$ cat src/rtl/enc_pkg.sv
// Shared definitions for the sequential priority encoder: state encoding and
// the code-width helper.
package enc_pkg;

  localparam logic [0:0] IDLE = 1'b0;
  localparam logic [0:0] EMIT = 1'b1;

  function automatic int unsigned clog2(input int unsigned value);
    int unsigned r;
    r = 0;
    while ((32'd1 << r) < value) r++;
    return r;
  endfunction

endpackage

$ cat src/rtl/prio_enc_comb.sv
// Pure combinational N-to-CW priority encoder; also reports the winning bit
// as a one-hot mask so the caller can clear it.
module prio_enc_comb
  import enc_pkg::*;
#(
  parameter int unsigned N         = 4,
  parameter int unsigned MSB_FIRST = 1,
  localparam int unsigned CW       = clog2(N)
) (
  input  logic [N-1:0]  req,
  output logic [CW-1:0] code,
  output logic          any,
  output logic [N-1:0]  onehot_of_winner
);

  // Later loop iterations override earlier ones, so scan toward the winner.
  always_comb begin
    code             = '0;
    onehot_of_winner = '0;
    any              = |req;
    if (MSB_FIRST != 0) begin
      for (int i = 0; i < int'(N); i++) begin
        if (req[i]) begin
          code                = CW'(i);
          onehot_of_winner    = '0;
          onehot_of_winner[i] = 1'b1;
        end
      end
    end else begin
      for (int i = int'(N) - 1; i >= 0; i--) begin
        if (req[i]) begin
          code                = CW'(i);
          onehot_of_winner    = '0;
          onehot_of_winner[i] = 1'b1;
        end
      end
    end
  end

endmodule

$ cat src/rtl/enc_4x2_pope_seq.sv
// Clocked 4-to-2 priority encoder: accepts a multi-hot request word and emits
// one index beat per set bit, highest priority first.
module enc_4x2_pope_seq
  import enc_pkg::*;
#(
  parameter int unsigned N         = 4,
  parameter int unsigned MSB_FIRST = 1,
  localparam int unsigned CW       = clog2(N)
) (
  input  logic          clk,
  input  logic          rst,
  input  logic [N-1:0]  in_data,
  input  logic          in_e,
  input  logic          in_valid,
  output logic          in_ready,
  output logic [CW-1:0] out_code,
  output logic          out_none,
  output logic          out_last,
  output logic          out_valid,
  input  logic          out_ready
);

  if (N < 2 || (N & (N - 1)) != 0) begin : gen_bad_n
    $error("N must be a power of 2 and at least 2");
  end

  logic [0:0]    state_q, state_d;
  logic [N-1:0]  pending_q, pending_d;
  logic          none_q, none_d;

  logic [CW-1:0] win_code;
  logic          win_any;
  logic [N-1:0]  win_onehot;
  logic          last_beat;

  prio_enc_comb #(
    .N         (N),
    .MSB_FIRST (MSB_FIRST)
  ) u_prio (
    .req              (pending_q),
    .code             (win_code),
    .any              (win_any),
    .onehot_of_winner (win_onehot)
  );

  // Last beat when nothing remains once the current winner is cleared.
  assign last_beat = none_q | ~|(pending_q & ~win_onehot);

  assign in_ready  = (state_q == IDLE);
  assign out_valid = (state_q == EMIT);
  assign out_code  = (out_valid && win_any) ? win_code : '0;
  assign out_none  = out_valid & none_q;
  assign out_last  = out_valid & last_beat;

  always_comb begin
    state_d   = state_q;
    pending_d = pending_q;
    none_d    = none_q;
    case (state_q)
      IDLE: begin
        // A word offered with in_e low is consumed and dropped.
        if (in_valid && in_e) begin
          pending_d = in_data;
          none_d    = (in_data == '0);
          state_d   = EMIT;
        end
      end
      EMIT: begin
        if (out_ready) begin
          pending_d = pending_q & ~win_onehot;
          if (last_beat) begin
            none_d  = 1'b0;
            state_d = IDLE;
          end
        end
      end
      default: state_d = IDLE;
    endcase
  end

  always_ff @(posedge clk) begin
    if (rst) begin
      state_q   <= IDLE;
      pending_q <= '0;
      none_q    <= 1'b0;
    end else begin
      state_q   <= state_d;
      pending_q <= pending_d;
      none_q    <= none_d;
    end
  end

endmodule
$ cat config.mk
export PLATFORM = ihp-sg13g2
export DESIGN_NAME = enc_4x2_pope_seq
export DESIGN_NICKNAME = d
export VERILOG_FILES = /design/src/rtl/enc_pkg.sv /design/src/rtl/prio_enc_comb.sv /design/src/rtl/enc_4x2_pope_seq.sv
export SDC_FILE = /design/constraint.sdc
export NUM_CORES = 1
export LEC_CHECK = 0
export ABC_AREA = 1
export BUFFER_PORTS_ARGS = -buffer_cell sg13g2_buf_2
export CORE_AREA = 20 20 83 86
export DETAILED_ROUTE_END_ITERATION = 10
export DIE_AREA = 0 0 103 106
export SKIP_CTS_REPAIR_TIMING = 1
export SLEW_MARGIN = 20
export SYNTH_ARGS = -nofsm -noshare
export SYNTH_HDL_FRONTEND = slang
export SYNTH_HIERARCHICAL = 1
export SYNTH_SLANG_ARGS = --single-unit
$ cat constraint.sdc
create_clock -name clk -period 1.1 [get_ports clk]
set_input_delay 0.165 -clock clk [delete_from_list [all_inputs] [get_ports clk]]
set_output_delay 0.165 -clock clk [all_outputs]
set_load 0.03 [all_outputs]
==> reports/results.txt, run 1 <==
FILL cells -> 280
gr usage total -> 2.53%
multi-input gate area in the final layout -> 450 um^2
Starting Density -> 23.1%
Overflow after GRT -> 0
Cells after Synth -> 74
Slew Limit Fails -> 0
FMAX -> 926 MHz
most frequent cells in the layout -> buf_2, inv_1, nand2_1
width of the die -> 103 um
largest net degree at the start of global routing -> 9
CP max stage cell -> dfrbpq_2
Core Box Area -> 3770 um^2
Metal2 wire length -> 838 um
post-route ant nets -> 0
CP delay by family, top -> simple AND/OR/NAND/NOR gates
tap cells -> 0
routed vias/inst -> 5.20
status -> completed
max-fanout violation count -> 0
CP Data Required Time -> 0.94 ns
CP Data Arrival Time -> 0.92 ns
row cnt -> 16
placed insts -> 94
CP dominant cell by count -> nand2_2
largest cells by area after synthesis -> dfrbpq_1, nand2_1, o21ai_1
Distinct cells, synth -> 19
commonest non-fill, non-tap cell in the layout -> buf_2
pwr dens -> 526 nW/um^2
max_slew headroom -> 90.1%
Routability Congestion -> 0.546
Critical Path Max Stage Delay -> 0.20 ns
clk slew on worst S/H paths -> 0.04 ns
top cell type's share of synthesized area -> 33.7%
Total Wirelength -> 1860 um
clock root buffer -> buf_2
Hold Crit Class -> input port to flop
Net count, final -> 114
number of global-route vias before repair -> 541
final period utilization -> 98.2%
worst skew pair latency -> 0.15 ns
final cell count without fillers -> 103
n_diodes -> 0
Tmin final -> 1.08 ns
Post-Syn Area -> 873 um^2
Max-Cap Viols -> 0
CTS tree -> done
I/O Buffers -> 14
crit path launch type -> flop
sequential element share of the synthesized area -> 33.7%
layout cell share with drive strength beyond 1 -> 41.7%
RSZ-0062 raised after global routing -> yes
worst path cell trace -> nor2_2 > inv_2 > nor2_2 > inv_2 > nand2_2 > nand2_2 > nor2b_2 > nand2_2 > nand2_2 > buf_8
crit path capture type -> output pin
num ports -> 15
CTS Buf Count -> 3
Least-Margin Pin Slew -> 0.249 ns
Sequential Area -> 301 um^2
Avg Inst Size Synth -> 11.8 um^2
Area growth syn-to-layout -> 31.4%
Setup TNS -> 0 ns
final hold viol count -> 0
1st-iter DRT viols -> 31
synth warn -> 4
initial antenna violation count -> 0
DR pass1 iterations -> 4
Synth area leader -> dfrbpq_1
final core utilization -> 30.4%
Max H-tree Level -> 1
worst ir drop on vdd -> 0.00368 V
post-DR wirelength/cell -> 18.1 um
Placed Area -> 1040 um^2
DP HPWL -> 1390 um
Sink Count -> 6
global-route wire length before repair -> 2920 um
worst path buffer plus inverter count -> 3
Clock Skews -> 0.00408 ns
# setup viols final -> 0
clock tree buffer depth -> 2
Metal4 WL -> 56 um
Die ar. -> 10900 um^2
# DRC -> 0
crit path kind -> flop to output pin
worst-path fanout max -> 4
Synth Register Bits -> 6
vias post-DR -> 536
cell area after layout -> 1150 um^2
Static Leak -> 0.166 uW
Chip Height -> 106 um
Metal3 WL -> 965 um
through the flow:
step	hold WS, ns	worst slack [ns]	total power [uW]
2_1_floorplan	0.221	0.108	434
3_3_place_gp	0.298	0.122	471
3_5_place_dp	0.299	0.0921	474
4_1_cts	0.142	-0.0469	580
5_1_grt	0.138	-0.0583	638
6_report	0.147	0.0200	603
final timing paths:
| kind | endpoint | slack, ns | startpoint | cells after the start |
|---|---|---|---|---|
| worst max register to register | none_q | 0.09 | pending_q[3] | 13 |
| worst max-delay path | out_last | 0.02 | pending_q[3] | 10 |
| worst min-delay path | out_valid | 0.15 | rst | 2 |
| worst min register to register | pending_q[0] | 0.32 | pending_q[0] | 2 |
cell families after synthesis:
logic type             count (synthesis)  synth area share, %
AOI/OAI and AO/OA                     15                 16.2
buffers and inverters                 19                 14.8
DFF                                    6                 33.7
other                                  1                0.832
and+or+nand+nor                       33                 34.5
cell usage after synthesis:
master     n
inv_2      6
nor2b_1    1
nand2_2    7
a221oi_1   1
inv_8      1
nand3_1    2
o21ai_1    9
and2_1     1
nor2b_2    1
inv_1     11
nor2_2     3
nand2_1   12
buf_1      1
tiehi      1
nor3_1     1
nor2_1     3
dfrbpq_1   6
and3_1     2
a21oi_1    5
per-layer routing:
metal / vias up / track usage, % / share of wire, %
Metal1: 284 / - / -
Metal5: - / 0 / 0
Metal4: 0 / 0 / 3.0
Metal2: 236 / 5.43 / 45
Metal3: 16 / 4.77 / 52
worst reg2reg max path, stage by stage, from the launching register on:
cell      delay (ns)
dfrbpq_2        0.20
nor2_2          0.08
inv_2           0.05
nor2_2          0.06
inv_2           0.03
nand2_2         0.03
nand2_2         0.05
nor2b_2         0.06
nand2_2         0.06
nand2_2         0.06
nand2_2         0.06
nand3_1         0.04
nand2_1         0.05
nor2b_1         0.06
area by class of cell:
cell class / count / share of cell area, %
clock buffers: 3 / 2.37
inverters: 18 / 10.6
multi-input cells: 48 / 39.2
flip-flops and latches: 6 / 26.3
tie cells: 6 / 3.80
repair buffers: 22 / 17.7
state kept, by name (all words and copies together), names as in the netlist:
register   cells
none_q         1
out_valid      1
pending_q      4
where the power goes:
part | internal (uW) | switching [uW]
clock | 53.6 | 52.4
combinational | 67.6 | 90.8
sequential | 323 | 14.9
Power figures use the tool's default switching activity.
==> inputs of run 2 (changes only) <==
--- a/config.mk
+++ b/config.mk
@@ -9,5 +9,5 @@
 export BUFFER_PORTS_ARGS = -buffer_cell sg13g2_buf_2
-export CORE_AREA = 20 20 83 86
+export CORE_AREA = 18 18 81 84
 export DETAILED_ROUTE_END_ITERATION = 10
-export DIE_AREA = 0 0 103 106
+export DIE_AREA = 0 0 99 102
 export SKIP_CTS_REPAIR_TIMING = 1
==> constraint.sdc (replaced) <==
create_clock -name clk -period 1.1 [get_ports clk]
set_input_delay 0.055 -clock clk [delete_from_list [all_inputs] [get_ports clk]]
set_output_delay 0.055 -clock clk [all_outputs]
set_load 0.03 [all_outputs]
==> run 2 against run 1 <==
  * Die area fell by 7.5%
  * Clock skew fell by 0.0018 ns
  * Cell count fell by 5.8%
  * Global-route usage barely moved
  * Combinational power fell by 16%
  * Sequential power barely moved
==> reports/results.txt, run 2 (same netlist as run 1, synthesis figures left out) <==
placed insts -> 94
Hold Crit Class -> input port to flop
Setup TNS -> 0 ns
clock root buffer -> buf_2
final period utilization -> 89.8%
Routability Congestion -> 0.514
RSZ-0062 raised after global routing -> no
worst-path fanout max -> 5
CTS tree -> done
Metal3 WL -> 719 um
global-route wire length before repair -> 2750 um
Static Leak -> 0.186 uW
Max-Cap Viols -> 0
R2R Setup Slk -> 0.11 ns
# setup viols final -> 0
crit path launch type -> flop
n_diodes -> 0
most frequent cells in the layout -> buf_2, nand2_1, inv_1
Net count, final -> 108
commonest non-fill, non-tap cell in the layout -> buf_2
initial antenna violation count -> 0
layout cell share with drive strength beyond 1 -> 37.1%
cell area after layout -> 1070 um^2
number of global-route vias before repair -> 500
Total Wirelength -> 1580 um
Tmin final -> 0.988 ns
FMAX -> 1010 MHz
DP HPWL -> 1370 um
# DRC -> 0
Biggest register -> pending_q
max_slew headroom -> 91.1%
width of the die -> 99 um
post-route ant nets -> 0
CP Data Required Time -> 1.04 ns
Core Box Area -> 4010 um^2
DR pass1 iterations -> 4
hold_sp -> rst
final cell count without fillers -> 97
Max H-tree Level -> 1
num ports -> 15
1st-iter DRT viols -> 40
Least-Margin Pin Slew -> 0.224 ns
post-DR wirelength/cell -> 16.3 um
crit path kind -> flop to output pin
status -> completed
clk slew on worst S/H paths -> 0.04 ns
vias post-DR -> 473
multi-input gate area in the final layout -> 443 um^2
clock tree buffer depth -> 2
Starting Density -> 21.8%
final hold viol count -> 0
CP Data Arrival Time -> 0.93 ns
routed vias/inst -> 4.88
Placed Area -> 1040 um^2
Metal4 WL -> 8 um
final worst slack -> 0.112 ns
row cnt -> 17
tap cells -> 0
reg2reg start -> pending_q[2]
Hold EP -> out_valid
Overflow after GRT -> 0
FF-to-FF End -> none_q
Sink Count -> 6
crit path capture type -> output pin
Sequential Area -> 296 um^2
worst skew pair latency -> 0.14 ns
Chip Height -> 102 um
largest net degree at the start of global routing -> 9
FILL cells -> 289
Hold Path Stages -> 2
CTS Buf Count -> 3
Reg2Reg Depth -> 13
pre-CTS setup slack -> 0.0921 ns
Clock Skews -> 0.00229 ns
gr usage total -> 2.50%
I/O Buffers -> 14
max FFs per register -> 4
max-fanout violation count -> 0
pwr dens -> 531 nW/um^2
Area growth syn-to-layout -> 22.9%
Metal2 wire length -> 855 um
Die ar. -> 10100 um^2
worst ir drop on vdd -> 0.00203 V
Slew Limit Fails -> 0
-- run 2: cell types whose count changed in the layout (fill, tap and decap cells not counted) --
cell / change
buf_1: -4
dfrbpq_1: +3
dfrbpq_2: -3
nand2_1: +2
nand2_2: -2
buf_2: -1
buf_8: -1
-- run 2: power by group --
group	internal (uW)	switching (uW)	total (uW)
sequential	321	15.4	336
combinational	53.6	79.6	133
clock	53.4	45.8	99.3
-- run 2: final cells by class --
type / instances / share of cell area (%)
clock buffer: 3 / 2.54
multi-input combinational: 48 / 41.3
tie: 6 / 4.06
inverter: 18 / 11.3
sequential: 6 / 27.6
timing repair buffer: 16 / 13.2
-- run 2: how the worst max path moves through the flow --
stage	endpoint	slack [ns]	cells after the start	from
detailed placement	none_q	0.09	13	pending_q[2]
global placement	none_q	0.12	13	pending_q[2]
global route	none_q	0.006	13	pending_q[2]
floorplan	none_q	0.11	13	pending_q[2]
CTS	out_last	0.07	10	pending_q[2]
finish	out_last	0.11	10	pending_q[2]
-- run 2: metal layers --
| metal | share of wire (%) | track usage (%) |
|---|---|---|
| Metal2 | 54 | 6.35 |
| Metal3 | 45 | 3.90 |
| Metal4 | 0.51 | 0 |
| Metal5 | 0 | 0 |
-- run 2: worst max-delay path, cell delays in order, from the launching register on --
cell and delay, ns:
dfrbpq_2 0.21, nor2_2 0.07, inv_2 0.05, nor2_2 0.05
inv_2 0.03, nand2_2 0.03, nand2_1 0.06, nor2b_2 0.06
nand2_2 0.05, nand2_2 0.05, buf_2 0.12
-- run 2: per-stage QoR --
stage	hold slack [ns]	power (uW)	util (%)
3_5_place_dp	0.191	473	26.0
6_report	0.0411	569	26.7
2_1_floorplan	0.111	434	-
5_1_grt	0.0433	602	26.7
3_3_place_gp	0.189	470	26.0
4_1_cts	0.0387	572	26.7
==> inputs of run 3 (changes only) <==
Settings changed: GPL_TIMING_DRIVEN set to 0, SYNTH_HIERARCHICAL 1 to not set.
==> run 3 against run 2 <==
  * Count of clock-buffer cells in the layout did not move
  * Sequential cell count unchanged
  * Non-clock buffer count fell by 2
  * Sequential power decreased by 3%
  * Final area decreased by 16%
  * Clock skew shrank 0.0016 ns
  * Clock power rose by 6%
  * Core utilization decreased by 4.3 points
  * Via count shrank 16%
  * Synthesized cell count fell by 27%
  * Critical path type is now flop to flop
  * Critical path depth down 2
  * Combinational power is 29% lower
==> reports/results.txt, run 3 <==
Post-Syn Area -> 711 um^2
switching share of power -> 22.8%
max_slew headroom -> 91.7%
Distinct cells, synth -> 19
Reg2Reg Depth -> 8
CP Data Arrival Time -> 0.98 ns
worst skew pair latency -> 0.14 ns
Metal3 WL -> 632 um
Post-synth top cells -> nand2_1, dfrbpq_1, inv_1
crit path capture type -> flop
status -> completed
P_sw -> 120 uW
FMAX -> 1040 MHz
max-fanout violation count -> 0
pre-CTS setup slack -> 0.146 ns
hold_sp -> rst
vias post-DR -> 397
Hold WS -> 0.0528 ns
Hold Path Stages -> 2
post-DR wirelength/cell -> 21.5 um
synth warn -> 1
Critical Path Max Stage Delay -> 0.31 ns
Net count, final -> 87
final hold viol count -> 0
Total Wirelength -> 1630 um
row cnt -> 17
CTS tree -> done
Least-Margin Pin Slew -> 0.208 ns
final worst slack -> 0.139 ns
sequential element share of the synthesized area -> 41.3%
CP max stage cell -> dfrbpq_1
# setup viols final -> 0
clock root buffer -> buf_2
CTS Buf Count -> 3
Die ar. -> 10100 um^2
number of global-route vias before repair -> 388
Setup TNS -> 0 ns
clock tree buffer depth -> 2
FF-to-FF End -> none_q
I/O Buffers -> 14
n_diodes -> 0
worst path cell trace -> nand2_1 > nor2_1 > nand2_1 > nand2_2 > nand2_2 > nand3_1 > nand2_1 > nor2b_1
commonest non-fill, non-tap cell in the layout -> buf_2
routed vias/inst -> 5.22
worst ir drop on vdd -> 0.00134 V
max FFs per register -> 4
most frequent cells in the layout -> buf_2, nand2_1, inv_1, dfrbpq_1, tiehi
Cells after Synth -> 54
reg2reg start -> out_valid
Core Box Area -> 4010 um^2
Reg power frac -> 62.2%
pwr dens -> 584 nW/um^2
Pint -> 407 uW
Max H-tree Level -> 1
count leader, synth -> nand2_1
placed insts -> 73
Synth area leader -> dfrbpq_1
Metal2 wire length -> 897 um
DR pass1 iterations -> 4
Chip Height -> 102 um
Biggest register -> pending_q
DP HPWL -> 1340 um
clock share of power -> 20.0%
initial antenna violation count -> 0
Overflow after GRT -> 0
largest cells by area after synthesis -> dfrbpq_1, nand2_1, a21oi_1
clk slew on worst S/H paths -> 0.04 ns
Clock Skews -> 0.000649 ns
Metal4 WL -> 103 um
width of the die -> 99 um
Area growth syn-to-layout -> 26.8%
largest net degree at the start of global routing -> 9
combinational share of power -> 17.9%
Routability Congestion -> 0.464
Static Leak -> 0.193 uW
CP Data Required Time -> 1.12 ns
num ports -> 15
gr usage total -> 2.39%
layout cell share with drive strength beyond 1 -> 32.9%
RSZ-0062 raised after global routing -> no
Slew Limit Fails -> 0
# DRC -> 0
worst-path fanout max -> 7
crit path launch type -> flop
tap cells -> 0
global-route wire length before repair -> 2430 um
Tmin final -> 0.961 ns
final period utilization -> 87.4%
top_reg_cell synth -> dfrbpq_1
crit path kind -> flop to flop
R2R Setup Slk -> 0.14 ns
Hold Crit Class -> input port to flop
Synth Register Bits -> 6
Starting Density -> 17.7%
final cell count without fillers -> 76
Hold EP -> pending_q[3]
top cell type's share of synthesized area -> 41.3%
CP dominant cell by count -> nand2_1
1st-iter DRT viols -> 61
Sink Count -> 6
post-route ant nets -> 0
Avg Inst Size Synth -> 13.2 um^2
Max-Cap Viols -> 0
run 3: cell types whose count changed after synthesis, sizes merged:
cell	delta
buf	-1
and2	-1
nand2b	+3
nor3	-1
inv	-10
nand2	-4
nor4	+1
nor2	-1
o21ai	-5
a22oi	+1
and3	-2
run 3: final cells by class:
| cell class | instances | area (um^2) |
|---|---|---|
| multi-input cells | 39 | 352 |
| repair buffers | 14 | 127 |
| flip-flops and latches | 6 | 294 |
| clock buffers | 3 | 27.2 |
| fillers | 307 | 3110 |
| inverters | 8 | 58.1 |
| tie cells | 6 | 43.5 |
run 3: worst max path at each step:
stage,start,endpoint,slack (ns)
finish,out_valid,none_q,0.14
global route,out_valid,pending_q[0],0.04
CTS,out_valid,none_q,0.12
detailed placement,out_valid,none_q,0.15
global placement,out_valid,none_q,0.14
floorplan,out_valid,none_q,0.09
run 3: power by group through the flow:
stage,Sequential (uW),Combinational (uW),Clock (uW)
after floorplan,331,59.5,0
after global placement,331,90.8,0
after detailed placement,331,92.5,0
after CTS,327,94.6,109
after global routing,329,105,119
final,327,94.0,105
run 3: worst max-delay path, delay by kind of cell, from the launching register on:
kind	cells	cell delay, ns
flops	1	0.31
simple gates	8	0.54
run 3: logic make-up (layout without fill, tap and decap cells):
kind of cell	after synthesis	in the layout	share of synthesized area [%]
simple gates	28	28	33.7
flops	6	6	41.3
buf+inv	8	25	8.16
compound gates	11	11	15.8
other cells	1	6	1.02
run 3: per-stage QoR:
stage          util (%)  power [uW]  area, um^2
2_1_floorplan         -         390         748
3_3_place_gp       21.8         422         875
3_5_place_dp       21.8         424         875
4_1_cts            22.5         531         902
5_1_grt            22.5         553         902
6_report           22.5         527         902
run 3: per-layer routing:
metal,GRT usage (%),vias up,share of wire [%]
Metal5,0,-,0
Metal3,3.34,12,39
Metal2,6.25,167,55
Metal4,0.282,0,6.3
Metal1,-,218,-
